### config.mk
export PLATFORM = asap7
export DESIGN_NAME = contador_updown_param
export DESIGN_NICKNAME = d
export VERILOG_FILES = /design/src/rtl/contador_updown_param.sv
export SDC_FILE = /design/constraint.sdc
export NUM_CORES = 1
export LEC_CHECK = 0
export ABC_AREA = 1
export BUFFER_PORTS_ARGS = -buffer_cell BUFx2_ASAP7_75t_R
export CELL_PAD_IN_SITES_DETAIL_PLACEMENT = 0
export CELL_PAD_IN_SITES_GLOBAL_PLACEMENT = 2
export CORE_MARGIN = 2
export CORE_UTILIZATION = 37
export CORNER = TC
export DETAILED_ROUTE_END_ITERATION = 8
export PLACE_DENSITY = 0.91
export SETUP_SLACK_MARGIN = 15.0
export SYNTH_ARGS = -nofsm -noshare
export SYNTH_HDL_FRONTEND = slang
export SYNTH_SLANG_ARGS = --single-unit
### constraint.sdc
# times in ps, capacitances in fF
create_clock -name clk -period 430 [get_ports clk]
set_input_delay 43 -clock clk [delete_from_list [all_inputs] [get_ports clk]]
set_output_delay 43 -clock clk [all_outputs]
set_load 1 [all_outputs]
### src/rtl/contador_updown_param.sv
// Parametrised up/down counter: wrap or saturate, clamped synchronous load, terminal flags, overflow/underflow pulses.
// Optional macro CONTADOR_EDGE_EN adds a 2-FF synchroniser and rising-edge detector on up/down (one step per press).
module contador_updown_param #(
    parameter int unsigned     WIDTH     = 32'd8,
    parameter longint unsigned MAX_COUNT = (64'd1 << WIDTH) - 64'd1,
    parameter bit              WRAP      = 1'b1,
    parameter longint unsigned INIT      = 64'd0
) (
    input  logic             clk,
    input  logic             reset,
    input  logic             up,
    input  logic             down,
    input  logic             load,
    input  logic [WIDTH-1:0] load_value,
    output logic [WIDTH-1:0] count,
    output logic             at_max,
    output logic             at_min,
    output logic             overflow,
    output logic             underflow
);

    localparam logic [WIDTH-1:0] MAX_C  = WIDTH'(MAX_COUNT);
    localparam logic [WIDTH-1:0] INIT_C = WIDTH'(INIT);
    localparam logic [WIDTH-1:0] ZERO_C = {WIDTH{1'b0}};
    localparam logic [WIDTH-1:0] ONE_C  = {{(WIDTH-1){1'b0}}, 1'b1};

    logic [WIDTH-1:0] count_q;
    logic [WIDTH-1:0] count_d;
    logic             overflow_q;
    logic             overflow_d;
    logic             underflow_q;
    logic             underflow_d;
    logic             inc_s;
    logic             dec_s;

    // Loads above the terminal count are clipped so the counter never leaves 0..MAX_COUNT.
    function automatic logic [WIDTH-1:0] clamp_load(input logic [WIDTH-1:0] value);
        if (value > MAX_C) begin
            clamp_load = MAX_C;
        end else begin
            clamp_load = value;
        end
    endfunction

`ifdef CONTADOR_EDGE_EN
    // Bits [1:0] synchronise the raw input; bit [2] is the previous synchronised level.
    logic [2:0] up_sync_q;
    logic [2:0] dn_sync_q;

    // Synchroniser and edge-detector shift registers for both buttons.
    always_ff @(posedge clk or negedge reset) begin
        if (!reset) begin
            up_sync_q <= 3'b000;
            dn_sync_q <= 3'b000;
        end else begin
            up_sync_q <= {up_sync_q[1:0], up};
            dn_sync_q <= {dn_sync_q[1:0], down};
        end
    end

    assign inc_s = up_sync_q[1] & ~up_sync_q[2];
    assign dec_s = dn_sync_q[1] & ~dn_sync_q[2];
`else
    assign inc_s = up;
    assign dec_s = down;
`endif

    // Next-state: load beats any step; simultaneous up and down cancel.
    always_comb begin
        count_d     = count_q;
        overflow_d  = 1'b0;
        underflow_d = 1'b0;
        if (load) begin
            count_d = clamp_load(load_value);
        end else if (inc_s && !dec_s) begin
            if (count_q < MAX_C) begin
                count_d = count_q + ONE_C;
            end else begin
                overflow_d = 1'b1;
                if (WRAP) begin
                    count_d = ZERO_C;
                end else begin
                    count_d = count_q;
                end
            end
        end else if (dec_s && !inc_s) begin
            if (count_q > ZERO_C) begin
                count_d = count_q - ONE_C;
            end else begin
                underflow_d = 1'b1;
                if (WRAP) begin
                    count_d = MAX_C;
                end else begin
                    count_d = count_q;
                end
            end
        end else begin
            count_d = count_q;
        end
    end

    // Counter and pulse registers.
    always_ff @(posedge clk or negedge reset) begin
        if (!reset) begin
            count_q     <= INIT_C;
            overflow_q  <= 1'b0;
            underflow_q <= 1'b0;
        end else begin
            count_q     <= count_d;
            overflow_q  <= overflow_d;
            underflow_q <= underflow_d;
        end
    end

    assign count     = count_q;
    assign overflow  = overflow_q;
    assign underflow = underflow_q;
    assign at_max    = (count_q == MAX_C);
    assign at_min    = (count_q == ZERO_C);

endmodule

After elaboration in Yosys (flattened, before gate mapping). Cells that the tools add are included.

Output and inout bits: 12. Word-level logic and storage cells: 26. Input port bits: 13. Flip-flop bits (word level): 10. Bits in latches: 0. Memories kept: 0. ROM bits: 0. Bits in writable memories: 0.

Divide/modulo/power cells: 0. Bitwise gates (word level): 0. Equal/unequal tests: 1. Shift-type cells: 0. $add $sub $neg: 2. $mul: 0. Reduce and logical (&&, ||, !) cells: 6. Order comparisons: 2. Muxes and demuxes: 12.

Operators by type and width (count): $mux W8 (5); $add A8 B1 Y8 const B (1); $eq A8 B8 Y1 const B (1); $gt A8 B1 Y1 const B (1); $logic_not A8 Y1 (1); $lt A8 B8 Y1 const B (1); $sub A8 B1 Y8 const B (1); $mux W1 (7); $reduce_bool A3 Y1 (1); $logic_and A1 B1 Y1 (2); $logic_not A1 Y1 (2).

Logic depth before layout (Yosys ltp). Gate-level depths: netlist of run 1.

Depth after elaboration: 5. Mapped depth: 8. Gate-level depth less buffers: 7.

Worst setup path before layout of run 1. OpenSTA, ideal clock, no wires.

Kind: register to register. Start point: register count_q[3], in the netlist count[3]. End point: register count_q[6], in the netlist count[6]. Arrival: 193.8 ps. Setup time: 23.2 ps. Data required time: 406.8 ps. Cell stages (with the launch flop): 9. Setup slack: 213.0 ps. Buffers on the path: 1. Clock period less this slack: 217.0 ps. Cells stage by stage: DFFASRHQNx1 BUFx2 NOR2x1 NAND2x1 OAI21x1 INVx1 OAI21x1 AOI21x1 OAI21x1.

Cells in the longest elaborated chain, start to end: 5. Elaborated cells on any way between the ends: 9. Classes of those cells: 2 x add/sub; 2 x order compare; 5 x mux.

Ends and longest elaborated chain: from (decl) (RTL line 27) `logic [WIDTH-1:0] count_q;`; from (signal assigned) (RTL line 109) `count_q <= count_d;`; $sub A8 B1 Y8 / $gt A8 B1 Y1 (equally long branches) (RTL line 88, 87); $mux W8 (RTL line 87) `if (count_q > ZERO_C) begin`; $mux W8 (RTL line 86) `end else if (dec_s && !inc_s) begin`; $mux W8 * (RTL line 75) `end else if (inc_s && !dec_s) begin`; $mux W8 * (RTL line 73) `if (load) begin`.

Mark *: on every way between the ends. The rest lies on a longest branch, timed or not. The select of a mux whose other input is x is not followed. A chain may end at the register's enable or synchronous reset.

Worst setup path in the final report of run 1.
Start point: register count_q[1], in the netlist count[1]. End point: output port at_max.

Cells in the longest elaborated chain, start to end: 1.

Ends and longest elaborated chain: $eq A8 B8 Y1 (RTL line 118) `assign at_max = (count_q == MAX_C);`; to (decl) (RTL line 16) `output logic at_max,`.

Every way passes these cells.

==> run_results.csv, run 1 <==
group,metric,value,unit
synthesis,synth_top_area_cell,"DFFASRHQNx1",
routing,wl,346,um
clock_network,root_buffer,"BUFx2",
setup_path,worstSetupEndpointType,"output port",
timing,finalCritPeriodShare,0.682,
power_and_ir_drop,intPower,55.6,uW
timing,clock.fmax,3.41,GHz
die,die_h,10.4,um
global_route,grt_max_degree,12,
die,core,39.2,sq um
routing,viasPerCell,5.74,
power_and_ir_drop,p_per_area,5790,nW/um^2
finish,drive_gt1_frac,0.314,
timing,min_period,293,ps
routing,drt_iter0_markers,13,
synthesis,yosys_warnings,1,
setup_path,r2r_setup_slack,176,ps
setup_path,critPathLaunchType,"flip-flop",
flow_run,drv_cap,0,
clock_network,clkLatencyLatePin,40,ps
global_route,grt_use_total,0.0395,
power_and_ir_drop,swShare,0.468,
finish,syn_to_final_growth,19.2,%
run_status,status,"complete, but fails checks",
synthesis,synth_top_area_frac,0.250,
routing,drtAntennaViolNets,0,
clock_network,clk_pin_slew,21,ps
synthesis,synth-seq-cells,10,
clock_network,htreeDepth,1,
routing,via_count,1159,
clock_network,cts_hold_buf,0,
timing,tightest_slew,130,ps
die,num_rows,23,
power_and_ir_drop,cellLeakagePower,0.0118,uW
power_and_ir_drop,p_clk_frac,0.162,
synthesis,ys_seq_area_frac,0.250,
timing,setup-violations-final,0,
clock_network,cts_resized,0,
setup_path,crit_arrival,250,ps
placement,dp_slack,121,ps
timing,slew_headroom,0.595,
clock_network,clk_path_buf_depth,2,
synthesis,avgSynthCellArea,0.118,sq um
synthesis,syn_inst,128,
clock_network,cts_setup_buffers,0,
setup_path,r2r_start,"count[1]",
clock_network,cts_inserted_buffers,3,
power_and_ir_drop,seqPwrFrac,0.336,
routing,routedWlPerCell,1.71,um
global_route,grt_pass1_wl,551,um
timing,finalHoldViolCount,3,
timing,grt_setup_unrepaired,"no",
die,die_w,10.4,um
clock_network,cts_tree,"built",
setup_path,worstSetupPathType,"reg -> out",
finish,diodes,0,
global_route,grt_pass1_vias,1051,
routing,drcViolationCount,0,
timing,worst_slack,137,ps
power_and_ir_drop,combPwrFrac,0.503,
die,start_util,0.386,
power_and_ir_drop,peakVddDrop,0.00139,V
timing,maxSlewViolCount,0,
clock_network,cts.sinks,10,
die,ios,25,
placement,port_buffers,24,
synthesis,synth_area_leaders,"DFFASRHQNx1 25%, OAI21x1 14%, NAND2x1 12%",
min_path,hp-class,"in -> async",
setup_path,critPathMaxFanout,6,
finish,final_nets,171,
routing,firstDrtPassIters,2,
run_status,violations,"hold timing",
timing,fin_worst_skew,2.43,ps
setup_path,critPathLaunch,"count[1]",
timing,hold_ws,-0.395,ps
die,dieArea,108,sq um
power_and_ir_drop,switchingPower,49.0,uW
global_route,grt_overflow,0,
placement,gp_congestion,0.483,
timing,final.setup.tns,0,ps
placement,dpl.hpwl,286,um
synthesis,syn-cell-area,15.2,sq um
synthesis,yosysUniqueCellTypes,28,
setup_path,cp_data_required_time,387,ps
[synth_stat cells]
master / count
NAND2x1: 20
OAI21x1: 18
INVx1: 16
DFFASRHQNx1: 10
AND2x2: 9
AOI21x1: 9
NOR2x1: 8
NAND3x1: 5
AO21x1: 4
BUFx3: 4
AND3x1: 3
BUFx2: 2
BUFx6f: 2
NOR2x2: 2
OR3x1: 2
XOR2x2: 2
AND3x2: 1
AND4x2: 1
AO21x2: 1
AOI211x1: 1
INVx2: 1
INVx3: 1
INVx6: 1
INVx8: 1
OA211x2: 1
OA21x2: 1
OAI22x1: 1
TIEHIx1: 1
[per-stage QoR]
step                 util  total power [uW]  area, sq um  instances  hold slack (ps)
finish              0.461               105         18.1        202           -0.395
global route        0.461               109         18.1        202            0.646
CTS                 0.461               105         18.1        202            0.751
detailed placement  0.455              88.6         17.9        199             48.4
global placement    0.455              88.4         17.9        199             47.5
floorplan               -              80.4         15.6        137             21.8
[worst paths after layout]
| kind | endpoint | cells past startpoint |
|---|---|---|
| setup / recovery | at_max | 4 |
| max in group asynchronous | count[2] | 1 |
| min in group clk | count[1] | 3 |
| hold reg to reg | count[1] | 1 |
| hold / removal | overflow | 1 |
| setup reg to reg | count[4] | 6 |
[final cells by class]
type	instances	area, sq um
Tie cell	10	0.437
Fill cell	229	21.2
Multi-Input combinational cell	89	9.45
Clock buffer	3	0.219
Sequential cell	10	3.79
Inverter	20	1.09
Tap cell	46	1.34
Timing Repair Buffer	24	1.75
[metal layers]
| metal | track usage | up-vias | wire length, um | part of all wire |
|---|---|---|---|---|
| M1 | - | 453 | - | - |
| M7 | 0 | - | 0 | 0 |
| M2 | 0.0948 | 632 | 142 | 0.41 |
| M6 | 0 | 0 | 0 | 0 |
| M3 | 0.0689 | 64 | 157 | 0.45 |
| M5 | 0.00830 | 0 | 6 | 0.017 |
| M4 | 0.0209 | 10 | 39 | 0.11 |
[layout by cell type, fill, tap and decap left out]
master / synthesis / layout
BUFx2: 2 / 27
OAI21x1: 18 / 18
AND4x2: 1 / 1
INVx8: 1 / 1
OA21x2: 1 / 1
NAND2x1: 20 / 20
AOI21x1: 9 / 9
INVx6: 1 / 1
DFFASRHQNx1: 10 / 10
INVx1: 16 / 16
AND2x2: 9 / 9
AO21x1: 4 / 4
AND3x2: 1 / 1
XOR2x2: 2 / 2
OA211x2: 1 / 1
OAI22x1: 1 / 1
AOI211x1: 1 / 1
NOR2x1: 8 / 8
NOR2x2: 2 / 2
TIEHIx1: 1 / 10
INVx2: 1 / 1
AND3x1: 3 / 3
OR3x1: 2 / 2
AO21x2: 1 / 1
NAND3x1: 5 / 5
INVx3: 1 / 1
[flip-flops by register name (all words and copies together), names as in the netlist]
name and count:
overflow 1, underflow 1, count 8
[logic make-up (layout without fill, tap and decap cells)]
family                    after synthesis  in the layout  share of synthesized area
and+or+nand+nor                        51             51                      0.329
AOI/OAI and AO/OA                      36             36                      0.273
buffers and inverters                  28             47                      0.124
DFF                                    10             10                      0.250
xor gates and xnor gates                2              2                     0.0212
other                                   1             10                    0.00288
[critical path, stage by stage, from the launching register on]
cell,delay (ps)
DFFASRHQNx1,90
NOR2x2,37
AND2x2,32
AND3x2,30
BUFx2,20
[power groups by stage]
stage | registers [uW] | logic (uW) | clock network, uW
CTS | 35.1 | 53.1 | 17.2
detailed placement | 35.7 | 53.0 | 0
global route | 35.6 | 55.5 | 18.0
floorplan | 29.5 | 50.9 | 0
global placement | 35.6 | 52.8 | 0
finish | 35.1 | 52.6 | 16.9
Note: power is estimated with default switching activity, not from simulation.
==> run 2: changes to the inputs <==
Settings changed: CORE_UTILIZATION 37 to 31, PLACE_DENSITY 0.91 to 0.83.
Clock period 430 ps to 240 ps, I/O delays scaled along.
==> run_results.csv, run 2 (synthesis results as in run 1) <==
group,metric,value,unit
run_status,status,"complete, but fails checks",
run_status,violations,"setup timing",
clock_network,cts_inserted_buffers,3,
clock_network,cts_tree,"built",
setup_path,cp_data_required_time,216,ps
finish,drive_gt1_frac,0.457,
die,ios,25,
timing,finalCritPeriodShare,1.02,
clock_network,clk_path_buf_depth,2,
finish,largest_reg_flops,8,
clock_network,clkLatencyLatePin,40,ps
routing,viasPerCell,5.36,
global_route,grt_pass1_wl,623,um
routing,via_count,1266,
timing,setup-violations-final,3,
clock_network,root_buffer,"BUFx2",
finish,regArea,3.79,sq um
finish,final_common_cell,"BUFx2",
global_route,grt_pass1_vias,1270,
setup_path,worstSetupPathType,"reg -> out",
power_and_ir_drop,peakVddDrop,0.00188,V
setup_path,r2r_setup_slack,-2,ps
finish,syn_to_final_growth,41.8,%
finish,fillers,258,
finish,final_nets,201,
timing,clock.fmax,4.08,GHz
clock_network,htreeDepth,1,
routing,drcViolationCount,0,
setup_path,crit_arrival,221,ps
global_route,grt_use_total,0.0402,
placement,port_buffers,24,
timing,grt_setup_unrepaired,"yes",
finish,diodes,0,
placement,dp.cells,214,
die,die_w,11.0,um
power_and_ir_drop,cellLeakagePower,0.0165,uW
min_path,hold_depth,3,
clock_network,cts.sinks,10,
routing,routedWlPerCell,1.64,um
routing,firstDrtPassIters,3,
die,start_util,0.325,
flow_run,drv_cap,0,
placement,gp_congestion,0.499,
power_and_ir_drop,p_per_area,10400,nW/um^2
die,dieArea,121,sq um
finish,final_cell_mix,"27 x BUFx2, 26 x BUFx3, 19 x NAND2x1",
setup_path,critPathLaunchType,"flip-flop",
global_route,grt_overflow,0,
timing,maxSlewViolCount,0,
die,core,46.7,sq um
timing,finalHoldViolCount,0,
die,die_h,11.0,um
min_path,hp-class,"in -> reg",
setup_path,critPathMaxFanout,4,
timing,min_period,245,ps
clock_network,clk_pin_slew,21,ps
finish,instances_no_fill,236,
timing,fin_worst_skew,2.45,ps
setup_path,r2r_cells,8,
routing,drt_iter0_markers,13,
placement,dpl.hpwl,286,um
timing,tightest_slew,54.8,ps
timing,hold_ws,4.12,ps
timing,slew_headroom,0.829,
timing,worst_slack,-5.01,ps
setup_path,worstSetupEndpointType,"output port",
global_route,grt_max_degree,11,
routing,drtAntennaViolNets,0,
routing,wl,386,um
die,num_rows,25,
finish,multi_input_area,9.86,sq um
[run 2: cell types whose count changed in the layout (fill, tap and decap cells not counted), moves of 3 or more]
cell | previous run | this run
BUFx3 | 0 | 26
BUFx6f | 0 | 4
INVx1 | 16 | 13
INVx2 | 1 | 4
[run 2: through the flow]
step	TNS, ps	util	total power (uW)	cell area, sq um	worst slack, ps
2_1_floorplan	0	-	144	15.6	23.0
3_3_place_gp	0	0.407	168	19.0	9.40
3_5_place_dp	0	0.407	168	19.0	9.04
4_1_cts	-10.4	0.455	222	21.2	-5.20
5_1_grt	-39.1	0.461	234	21.5	-13.3
6_report	-9.57	0.461	225	21.5	-5.01
[run 2: cell type report]
type / instances / area share
clock buffer: 3 / 0.0102
inverter: 20 / 0.0529
multi-input combinational: 89 / 0.458
sequential: 10 / 0.176
tap: 50 / 0.0678
tie: 10 / 0.0203
timing repair buffer: 54 / 0.214
[run 2: routing by layer]
metal / part of all wire / GRT usage / wire (um)
M6: 0 / 0 / 0
M7: 0 / 0 / 0
M4: 0.10 / 0.0141 / 39
M2: 0.39 / 0.0868 / 151
M5: 0.047 / 0.0185 / 18
M3: 0.46 / 0.0764 / 177
[run 2: timing repair]
item                                    4_1_cts  5_1_grt
resized for setup                            10        3
pin swaps                                     6        3
hold buffers                                  2        0
hold endpoints to repair                     10        0
endpoints found under the setup margin       10       12
setup buffers                                15        3
[run 2: critical path, cell delays in order (launching register included)]
cell         delay, ps
DFFASRHQNx1         79
NOR2x2              19
BUFx6f              20
AND2x4              18
AND3x4              27
BUFx6f              16
[run 2: path summary, 6_finish.rpt]
path                                from       end
max                             count[1]    at_max
min                        load_value[1]  count[1]
max reg2reg                     count[1]  count[5]
min reg2reg                     count[7]  count[7]
max in group asynchronous          reset  count[5]
min in group asynchronous          reset  count[7]
[run 2: where the power goes]
part / switching [uW] / internal (uW) / total, uW / leakage, uW
clock: 17.4 / 12.9 / 30.3 / 0.000205
combinational: 72.4 / 66.3 / 139 / 0.0146
sequential: 8.20 / 47.4 / 55.6 / 0.00171
==> run 3: changes to the inputs <==
Settings changed: SETUP_SLACK_MARGIN 15.0 to default.
==> run_results.csv, run 3 (synthesis results as in run 1) <==
group,metric,value,unit
run_status,status,"complete, but fails checks",
run_status,violations,"setup timing",
routing,routedWlPerCell,1.66,um
placement,placed_area,19.0,sq um
clock_network,clk_pin_slew,21,ps
setup_path,r2r_cells,7,
setup_path,worstSetupPathType,"reg -> out",
timing,finalHoldViolCount,0,
routing,wl,391,um
clock_network,cts.sinks,10,
die,die_h,11.0,um
global_route,grt_pass1_wl,627,um
finish,syn_to_final_growth,41.3,%
power_and_ir_drop,switchingPower,98.1,uW
power_and_ir_drop,seqPwrFrac,0.250,
routing,drcViolationCount,0,
clock_network,cts_inserted_buffers,3,
clock_network,clk_path_buf_depth,2,
die,num_rows,25,
timing,maxSlewViolCount,0,
global_route,busiest_layer,"M2",
setup_path,crit_arrival,223,ps
routing,drtAntennaViolNets,0,
placement,port_buffers,24,
power_and_ir_drop,intPower,125,uW
die,dieArea,121,sq um
finish,final_cell_mix,"27 x BUFx2, 27 x BUFx3, 19 x NAND2x1",
power_and_ir_drop,swShare,0.440,
finish,postLayoutCellArea,21.4,sq um
min_path,min_from,"load_value[1]",
global_route,grt_overflow,0,
finish,instances_no_fill,236,
timing,slew_headroom,0.827,
routing,drt_iter0_markers,14,
die,die_w,11.0,um
power_and_ir_drop,peakVddDrop,0.00197,V
timing,finalCritPeriodShare,1.03,
global_route,grt_use_total,0.0401,
global_route,grt_pass1_vias,1275,
global_route,grtUsagem4,0.0135,
clock_network,root_buffer,"BUFx2",
min_path,hold_path_end,"count[1]",
finish,diodes,0,
routing,viasPerCell,5.49,
setup_path,critPathLaunchType,"flip-flop",
timing,clock.fmax,4.05,GHz
power_and_ir_drop,p_per_area,10400,nW/um^2
clock_network,clkLatencyLatePin,40,ps
power_and_ir_drop,cellLeakagePower,0.0164,uW
global_route,grt_max_degree,11,
routing,via_count,1296,
setup_path,critPathMaxFanout,4,
power_and_ir_drop,combPwrFrac,0.613,
setup_path,r2r-end,"underflow",
placement,dp.cells,214,
timing,min_period,247,ps
placement,dpl.hpwl,286,um
setup_path,r2r_setup_slack,0.2,ps
flow_run,drv_cap,0,
setup_path,cp_data_required_time,216,ps
global_route,use_m3,0.0759,
routing,firstDrtPassIters,2,
global_route,m2_usage,0.0891,
timing,grt_setup_unrepaired,"yes",
clock_network,htreeDepth,1,
timing,worst_slack,-6.64,ps
setup_path,r2r_start,"count[1]",
setup_path,worstSetupEndpointType,"output port",
finish,final_nets,201,
die,core,46.7,sq um
timing,fin_worst_skew,2.31,ps
placement,gp_congestion,0.499,
min_path,hold_depth,3,
die,start_util,0.325,
die,ios,25,
timing,tightest_slew,55.3,ps
finish,drive_gt1_frac,0.446,
finish,largest_reg_flops,8,
power_and_ir_drop,p_clk_frac,0.138,
timing,setup-violations-final,2,
min_path,hp-class,"in -> reg",
clock_network,cts_tree,"built",
[run 3: cell types whose count changed in the layout (fill, tap and decap cells not counted)]
| cell | before | now |
|---|---|---|
| BUFx3 | 26 | 27 |
| BUFx6f | 4 | 3 |
| INVx1 | 13 | 15 |
| INVx2 | 4 | 2 |
[run 3: worst max path at each step]
stage / slack (ps) / cells after the start / endpoint / start
after floorplan: 23 / 8 / count[6] / count[3]
after global placement: 9 / 5 / underflow / count[2]
after detailed placement: 9 / 7 / count[6] / count[2]
after CTS: -5 / 5 / at_max / count[1]
after global routing: -14 / 5 / at_min / count[1]
final: -7 / 5 / at_max / count[1]
[run 3: area by class of cell]
type / instances / area [sq um]
well taps: 50 / 1.46
multi-input cells: 89 / 9.86
inverters: 20 / 1.11
clock buffers: 3 / 0.219
repair buffers: 54 / 4.55
tie cells: 10 / 0.437
fillers: 258 / 25.2
flip-flops and latches: 10 / 3.79
[run 3: stage by stage]
| step | hold slack [ps] | TNS (ps) | setup slack (ps) | utilization | power (uW) |
|---|---|---|---|---|---|
| CTS | 2.86 | -10.3 | -5.20 | 0.453 | 220 |
| global route | 2.81 | -42.8 | -14.3 | 0.459 | 232 |
| global placement | 29.0 | 0 | 9.40 | 0.407 | 168 |
| finish | 3.87 | -12.8 | -6.64 | 0.459 | 223 |
| detailed placement | 28.9 | 0 | 9.04 | 0.407 | 168 |
| floorplan | 2.84 | 0 | 23.0 | - | 144 |
[run 3: critical path: stages (launching register included)]
cell and delay (ps):
DFFASRHQNx1 80, NOR2x2 19, BUFx6f 20, AND2x4 18
AND3x4 27, BUFx6f 16
[run 3: layer usage]
layer | vias to the layer above | wire, um
M1 | 513 | -
M2 | 716 | 156
M3 | 58 | 184
M4 | 9 | 37
M5 | 0 | 13
M6 | 0 | 0
M7 | - | 0
[run 3: power by group through the flow]
stage                     combinational [uW]  clock (uW)  sequential, uW
after floorplan                         91.1           0            52.8
after global placement                   108           0            59.8
after detailed placement                 108           0            59.9
after CTS                                133        31.0            55.6
after global routing                     143        32.7            56.2
final                                    137        30.7            55.7
[run 3: repair_timing]
action / CTS / global route
setup buffers: 15 / 2
setup endpoints to repair: 2 / 6
hold endpoints to repair: 10 / 0
gates resized for setup: 8 / 2
hold buffers: 2 / 0
pin swaps: 6 / 1
